**config.mk**
```make
export PLATFORM = asap7
export DESIGN_NAME = fmap_buffer_flat
export DESIGN_NICKNAME = d
export VERILOG_FILES = /design/src/rtl/fmap_buffer_if.sv /design/src/rtl/fmap_buffer.sv /design/src/flat_wrapper.sv
export SDC_FILE = /design/constraint.sdc
export NUM_CORES = 2
export LEC_CHECK = 0
export BUFFER_PORTS_ARGS = -buffer_cell BUFx2_ASAP7_75t_R
export CAP_MARGIN = 30
export CELL_PAD_IN_SITES_DETAIL_PLACEMENT = 0
export CELL_PAD_IN_SITES_GLOBAL_PLACEMENT = 1
export CORE_MARGIN = 2.5
export CORE_UTILIZATION = 51
export CORNER = BC
export DETAILED_ROUTE_END_ITERATION = 16
export HOLD_SLACK_MARGIN = 2.0
export PLACE_DENSITY = 0.93
export SLEW_MARGIN = 20
export SYNTH_ARGS = -nofsm -noshare
export SYNTH_HDL_FRONTEND = slang
export SYNTH_SLANG_ARGS = --single-unit
```
**constraint.sdc**
```tcl
# times in ps, capacitances in fF
create_clock -name clk -period 433 [get_ports clk]
set_input_delay 21.65 -clock clk [delete_from_list [all_inputs] [get_ports clk]]
set_output_delay 21.65 -clock clk [all_outputs]
set_load 5 [all_outputs]
```
**src/rtl/fmap_buffer_if.sv**
```systemverilog
// Pixel-stream interface for the layer-1 -> layer-2 feature-map buffer.
// master drives the input stream and out_ready; slave is the buffer itself.
interface fmap_buffer_if #(
    parameter int unsigned OP = 8
);
    logic signed [OP:0] pxl_in;
    logic               in_valid;
    logic signed [OP:0] out_data;
    logic               out_valid;
    logic               out_ready;
    logic               out_last;
    logic               overflow;

    modport master (
        output pxl_in, in_valid, out_ready,
        input  out_data, out_valid, out_last, overflow
    );

    modport slave (
        input  pxl_in, in_valid, out_ready,
        output out_data, out_valid, out_last, overflow
    );
endinterface

```
**src/rtl/fmap_buffer.sv**
```systemverilog
// Ping-pong feature-map buffer: captures 14x14 pooled maps, re-streams them over valid/ready.
// Define RELU_EN to clamp negative pixels to zero on the write side.
module fmap_buffer #(
    parameter int unsigned OP    = 8,
    parameter int unsigned MAP_W = 14,
    parameter int unsigned MAP_H = 14
) (
    input logic         clk,
    input logic         reset,
    fmap_buffer_if.slave bus
);
    localparam int unsigned Depth = MAP_W * MAP_H;
    localparam int unsigned PtrW  = $clog2(Depth);
    localparam logic [PtrW-1:0] LastPtr = PtrW'(Depth - 1);

    typedef enum logic [1:0] {StIdle, StFetch, StStream} state_e;

    state_e             state_q, state_d;
    logic [1:0]         full_q, full_d;
    logic               wr_bank_q, wr_bank_d;
    logic               rd_bank_q, rd_bank_d;
    logic [PtrW-1:0]    wr_ptr_q, wr_ptr_d;
    logic [PtrW-1:0]    rd_ptr_q, rd_ptr_d;
    logic [PtrW-1:0]    rd_addr;
    logic signed [OP:0] out_data_q, out_data_d;
    logic               out_valid_q, out_valid_d;
    logic               out_last_q, out_last_d;
    logic               overflow_q, overflow_d;
    logic signed [OP:0] wr_data;
    logic signed [OP:0] ram_q;
    logic               wr_en;
    logic               release_bank;
    logic               handshake;

    logic signed [OP:0] mem [2][Depth];

`ifdef RELU_EN
    assign wr_data = bus.pxl_in[OP] ? '0 : bus.pxl_in;
`else
    assign wr_data = bus.pxl_in;
`endif

    // Write side; a pixel arriving while the target bank is full is dropped.
    always_comb begin
        wr_en      = bus.in_valid && !full_q[wr_bank_q];
        wr_ptr_d   = wr_ptr_q;
        wr_bank_d  = wr_bank_q;
        overflow_d = overflow_q;
        full_d     = full_q;
        if (release_bank) begin
            full_d[rd_bank_q] = 1'b0;
        end
        if (wr_en) begin
            if (wr_ptr_q == LastPtr) begin
                wr_ptr_d          = '0;
                wr_bank_d         = ~wr_bank_q;
                full_d[wr_bank_q] = 1'b1;
            end else begin
                wr_ptr_d = wr_ptr_q + 1'b1;
            end
        end else if (bus.in_valid) begin
            overflow_d = 1'b1;
        end
    end

    always_comb begin
        state_d      = state_q;
        rd_ptr_d     = rd_ptr_q;
        rd_bank_d    = rd_bank_q;
        out_data_d   = out_data_q;
        out_valid_d  = out_valid_q;
        out_last_d   = out_last_q;
        release_bank = 1'b0;
        handshake    = out_valid_q && bus.out_ready;
        unique case (state_q)
            StIdle: begin
                if (full_q[rd_bank_q]) begin
                    state_d = StFetch;
                end
            end
            StFetch: begin
                out_data_d  = ram_q;
                out_valid_d = 1'b1;
                out_last_d  = (rd_ptr_q == LastPtr);
                state_d     = StStream;
            end
            StStream: begin
                if (handshake) begin
                    if (rd_ptr_q == LastPtr) begin
                        out_valid_d  = 1'b0;
                        out_last_d   = 1'b0;
                        release_bank = 1'b1;
                        rd_bank_d    = ~rd_bank_q;
                        rd_ptr_d     = '0;
                        state_d      = StIdle;
                    end else begin
                        rd_ptr_d   = rd_ptr_q + 1'b1;
                        out_data_d = ram_q;
                        out_last_d = (rd_ptr_d == LastPtr);
                    end
                end
            end
            default: state_d = StIdle;
        endcase
        // RAM always holds the word after the one on the output, so a handshake can refill at once.
        if (state_q == StIdle || rd_ptr_d == LastPtr) begin
            rd_addr = '0;
        end else begin
            rd_addr = rd_ptr_d + 1'b1;
        end
    end

    always_ff @(posedge clk) begin
        if (wr_en) begin
            mem[wr_bank_q][wr_ptr_q] <= wr_data;
        end
        ram_q <= mem[rd_bank_q][rd_addr];
    end

    always_ff @(posedge clk or negedge reset) begin
        if (!reset) begin
            state_q     <= StIdle;
            full_q      <= '0;
            wr_bank_q   <= 1'b0;
            rd_bank_q   <= 1'b0;
            wr_ptr_q    <= '0;
            rd_ptr_q    <= '0;
            out_data_q  <= '0;
            out_valid_q <= 1'b0;
            out_last_q  <= 1'b0;
            overflow_q  <= 1'b0;
        end else begin
            state_q     <= state_d;
            full_q      <= full_d;
            wr_bank_q   <= wr_bank_d;
            rd_bank_q   <= rd_bank_d;
            wr_ptr_q    <= wr_ptr_d;
            rd_ptr_q    <= rd_ptr_d;
            out_data_q  <= out_data_d;
            out_valid_q <= out_valid_d;
            out_last_q  <= out_last_d;
            overflow_q  <= overflow_d;
        end
    end

    assign bus.out_data  = out_data_q;
    assign bus.out_valid = out_valid_q;
    assign bus.out_last  = out_last_q;
    assign bus.overflow  = overflow_q;
endmodule

```
**src/flat_wrapper.sv**
```systemverilog
// flat-port wrapper written by rule: the top's interface ports become plain ports
module fmap_buffer_flat 
#(
    parameter int unsigned OP    = 8,
    parameter int unsigned MAP_W = 14,
    parameter int unsigned MAP_H = 14
)
  (clk, reset, bus_pxl_in, bus_in_valid, bus_out_ready, bus_out_data, bus_out_valid, bus_out_last, bus_overflow);
  fmap_buffer_if #(.OP(OP)) bus_i ();
  input logic clk;
  input logic reset;
  input wire logic [$bits(bus_i.pxl_in)-1:0] bus_pxl_in;
  input wire logic [$bits(bus_i.in_valid)-1:0] bus_in_valid;
  input wire logic [$bits(bus_i.out_ready)-1:0] bus_out_ready;
  output wire logic [$bits(bus_i.out_data)-1:0] bus_out_data;
  output wire logic [$bits(bus_i.out_valid)-1:0] bus_out_valid;
  output wire logic [$bits(bus_i.out_last)-1:0] bus_out_last;
  output wire logic [$bits(bus_i.overflow)-1:0] bus_overflow;
  assign bus_i.pxl_in = bus_pxl_in;
  assign bus_i.in_valid = bus_in_valid;
  assign bus_i.out_ready = bus_out_ready;
  assign bus_out_data = bus_i.out_data;
  assign bus_out_valid = bus_i.out_valid;
  assign bus_out_last = bus_i.out_last;
  assign bus_overflow = bus_i.overflow;
  fmap_buffer #(.OP(OP), .MAP_W(MAP_W), .MAP_H(MAP_H)) u_core (.clk(clk), .reset(reset), .bus(bus_i));
endmodule
```
==> metrics.yaml <==
route:
  viasPerCell: 9.000
  drt-wirelength-per-cell_um: 3.266
  route.detailed.drc: 0
  drtIter0Drc: 5153
  first_pass_iters: 6
  wl_um: 61550
  vias: 169581
  final_antenna_net_count: 0
grt:
  grt_pass1_wl_um: 88290
  grt_pass1_vias: 141505
  gr-total-overflow: 0
  grt_use_total_pct: 12.82
  grt_max_degree: 84
sta:
  fin_skew_ps: 12.95
  drv_slew: 0
  period_needed_ps: 439.6
  timing.final.crit_share_pct: 101.5
  setup_viol: 3
  worstMarginPinSlew_ps: 252.8
  hold_viol: 0
  fmax_mhz: 2275
  rsz0062_at_grt: "false"
  worst_slack_ps: -6.560
  relSlewSlack_pct: 20.98
  hold_ws_ps: 9.189
finish:
  antenna-diode-count: 0
  drive_above_1_share_pct: 20.05
  final_design_area_no_fill_mm2: 0.002478
  area_growth_pct: 2.041
  nets: 17944
synthesis:
  yosysWarnings: 1
  synth-main-ff-cell: "DFFHQNx1"
  yosysUniqueCellTypes: 47
  avgSynthCellArea_um2: 0.1273
  yosysTopAreaCell: "DFFHQNx1"
  async_reset_ff_share_pct: 0.9521
  synth_cells: 19068
  synth_top_area_share_pct: 42.48
  ys_seq_area_share_pct: 43.01
  syn_area_mm2: 0.002428
  synth_area_leaders: "DFFHQNx1 42%, AO21x1 15%, NOR2x1 12%, BUFx2 5.9%, OA211x2 5.4%"
  synth_seq_cells: 3571
cts:
  cts_root_buf: "BUFx16f"
  cts_setup_buffers: 0
  cts.sink_count: 3571
  cts_buffers: 180
  cts_tree: "built"
  cts_max_level: 4
  insertion_delay_ps: 113
  cts_buffer_depth: 4
  clkTransAtPathRegs_ps: 18
floorplan:
  dieHeight_um: 74.00
  start_util_pct: 51.34
  core_mm2: 0.004729
  num_io_pins: 25
  num_rows: 254
  dieWidth_um: 74.00
  dieArea_mm2: 0.005476
placed_design:
  dp_hpwl_um: 39210
  place_congestion: 0.6146
  io_buffers: 24
  placed_area_mm2: 0.002369
hold_path:
  hp-class: "in -> reg"
run_status:
  violations: "negative setup slack"
  outcome: "complete, but fails checks"
critical_path:
  crit_path_end_kind: "flip-flop"
  cp_data_required_time_ps: 524
  arrival_ps: 531
  startpoint_type: "flip-flop"
  criticalPathCategory: "reg -> reg"
  critical_path.max_fanout: 41
run:
  cap_viol_max_count: 0
pwr:
  irDropWorstVdd_mv: 11.56
  p_per_area_mw_per_mm2: 17010
  leakagePower_nw: 1670
area by class of cell:
cell class	count	area [µm²]
fillers	22019	2252
multi-input cells	12780	1205
flip-flops and latches	3571	1044
clock buffers	284	95.95
repair buffers	669	71.08
inverters	695	30.52
well taps	764	22.28
clock inverters	46	6.969
tie cells	34	1.487
sequential cells by signal, indices dropped and copies added, names as in the netlist, 2 cells and up:
register and cells:
u_core.state_q 2, u_core.rd_ptr_q 8, u_core.full_q 2, u_core.bus.out_data 9, u_core.mem 3528, u_core.ram_q 9, u_core.wr_ptr_q 8
Yosys cell counts, types with 2 or more instances:
cell,number
INVx1,692
AO33x2,20
OR5x1,8
AOI221x1,4
AND4x1,41
INVx2,2
AND3x1,475
NAND3x1,4
OR4x1,42
AND2x4,5
AO21x1,4165
AO221x1,521
OA22x2,2
AO211x2,2
BUFx6f,9
OA222x2,2
NAND2x2,2
OR3x1,450
OA21x2,259
DFFHQNx1,3537
DFFASRHQNx1,34
XNOR2x2,13
AO31x2,2
OA33x2,34
NOR2x1,3466
OR2x2,14
AO32x1,25
NAND2x1,765
NOR3x1,7
OA211x2,1124
BUFx3,57
BUFx2,1954
OAI21x1,103
AOI21x1,19
AND2x2,1119
AOI211x1,57
OA31x2,5
AOI22x1,16
AND5x1,4
logic make-up (layout without fill, tap and decap cells):
kind of cell    after synthesis  count (layout)  share of synthesized area (%)
xor+xnor                     14              14                        0.09248
simple gates               6403            6403                          23.18
compound gates             6363            6363                          26.33
flops                      3571            3571                          43.01
buf+inv                    2716            1694                          7.386
other cells                   1              34                       0.001801
final timing paths:
kind | cells past startpoint | slack (ps) | startpoint | endpoint
setup / recovery | 13 | -7 | u_core.rd_ptr_q[1]$_DFF_PN0_ | u_core.ram_q[2]$_DFF_P_
hold / removal | 5 | 9 | bus_pxl_in[5] | u_core.mem[0][1247]$_DFFE_PP_
setup reg to reg | 13 | -7 | u_core.rd_ptr_q[1]$_DFF_PN0_ | u_core.ram_q[2]$_DFF_P_
hold reg to reg | 1 | 43 | u_core.full_q[0]$_DFF_PN0_ | u_core.full_q[0]$_DFF_PN0_
max in group asynchronous | 11 | 315 | reset | u_core.rd_ptr_q[0]$_DFF_PN0_
min in group asynchronous | 11 | 33 | reset | u_core.bus.out_data[5]$_DFFE_PN0P_
placed cells by master, fill, tap and decap left out, drive strengths merged, types with 14 or more instances in the layout:
| cell type | synthesis | final |
|---|---|---|
| DFFHQN | 3537 | 3537 |
| AOI21 | 19 | 19 |
| OR3 | 451 | 451 |
| AND2 | 1124 | 1124 |
| AO33 | 20 | 20 |
| OR4 | 42 | 42 |
| AND3 | 475 | 475 |
| TIEHI | 1 | 34 |
| AO21 | 4165 | 4165 |
| AO221 | 521 | 521 |
| OA33 | 34 | 34 |
| AOI22 | 16 | 16 |
| AO32 | 25 | 25 |
| OR2 | 14 | 14 |
| NAND2 | 767 | 767 |
| AOI211 | 57 | 57 |
| NOR2 | 3466 | 3466 |
| DFFASRHQN | 34 | 34 |
| BUF | 2021 | 953 |
| OA21 | 259 | 259 |
| OAI21 | 103 | 103 |
| INV | 695 | 732 |
| AND4 | 41 | 41 |
| OA211 | 1124 | 1124 |
per-stage QoR:
stage	worst slack [ps]	total power, W	TNS [ps]	utilization, %	instances
2_1_floorplan	61.44	0.02688	0	-	19101
3_3_place_gp	5.556	0.03090	0	50.09	18443
3_5_place_dp	4.063	0.03088	0	50.09	18443
4_1_cts	9.260	0.04175	0	52.37	18841
5_1_grt	2.100	0.04272	0	52.39	18843
6_report	-6.560	0.04214	-8.900	52.39	18843
critical path: stages, from the launching register on:
cell and delay (ps):
DFFASRHQNx1 46, BUFx3 26, NAND2x1 21, AOI21x1 10
OR5x2 45, BUFx6f 20, BUFx6f 17, BUFx3 42
OA211x2 31, OR3x1 21, AND4x1 17, OR3x1 33
AO32x1 32, AOI22x1 11
report_power, final:
| group | switching [W] | internal [W] | total (W) |
|---|---|---|---|
| logic | 0.0101 | 0.00823 | 0.0183 |
| registers | 0.0000619 | 0.0125 | 0.0125 |
| clock network | 0.00462 | 0.00666 | 0.0113 |
| total | 0.0148 | 0.0273 | 0.0421 |
routing by layer:
layer	GRT usage [%]	routed length (µm)	vias to the layer above	share of wire, %
M6	0.02575	39	11	0.063
M7	0.09215	54	-	0.088
M5	2.254	1709	25	2.8
M2	30.33	20750	92084	34
M3	25.50	28860	14108	47
M1	-	-	62306	-
M4	4.351	10140	1047	16
repair_timing:
item                                   4_1_cts  5_1_grt
endpoints found under the hold margin     1857        0
resized for setup                            0        3
hold buffers                                68        0
setup endpoints to repair                    0        6
Power figures use the tool's default switching activity.
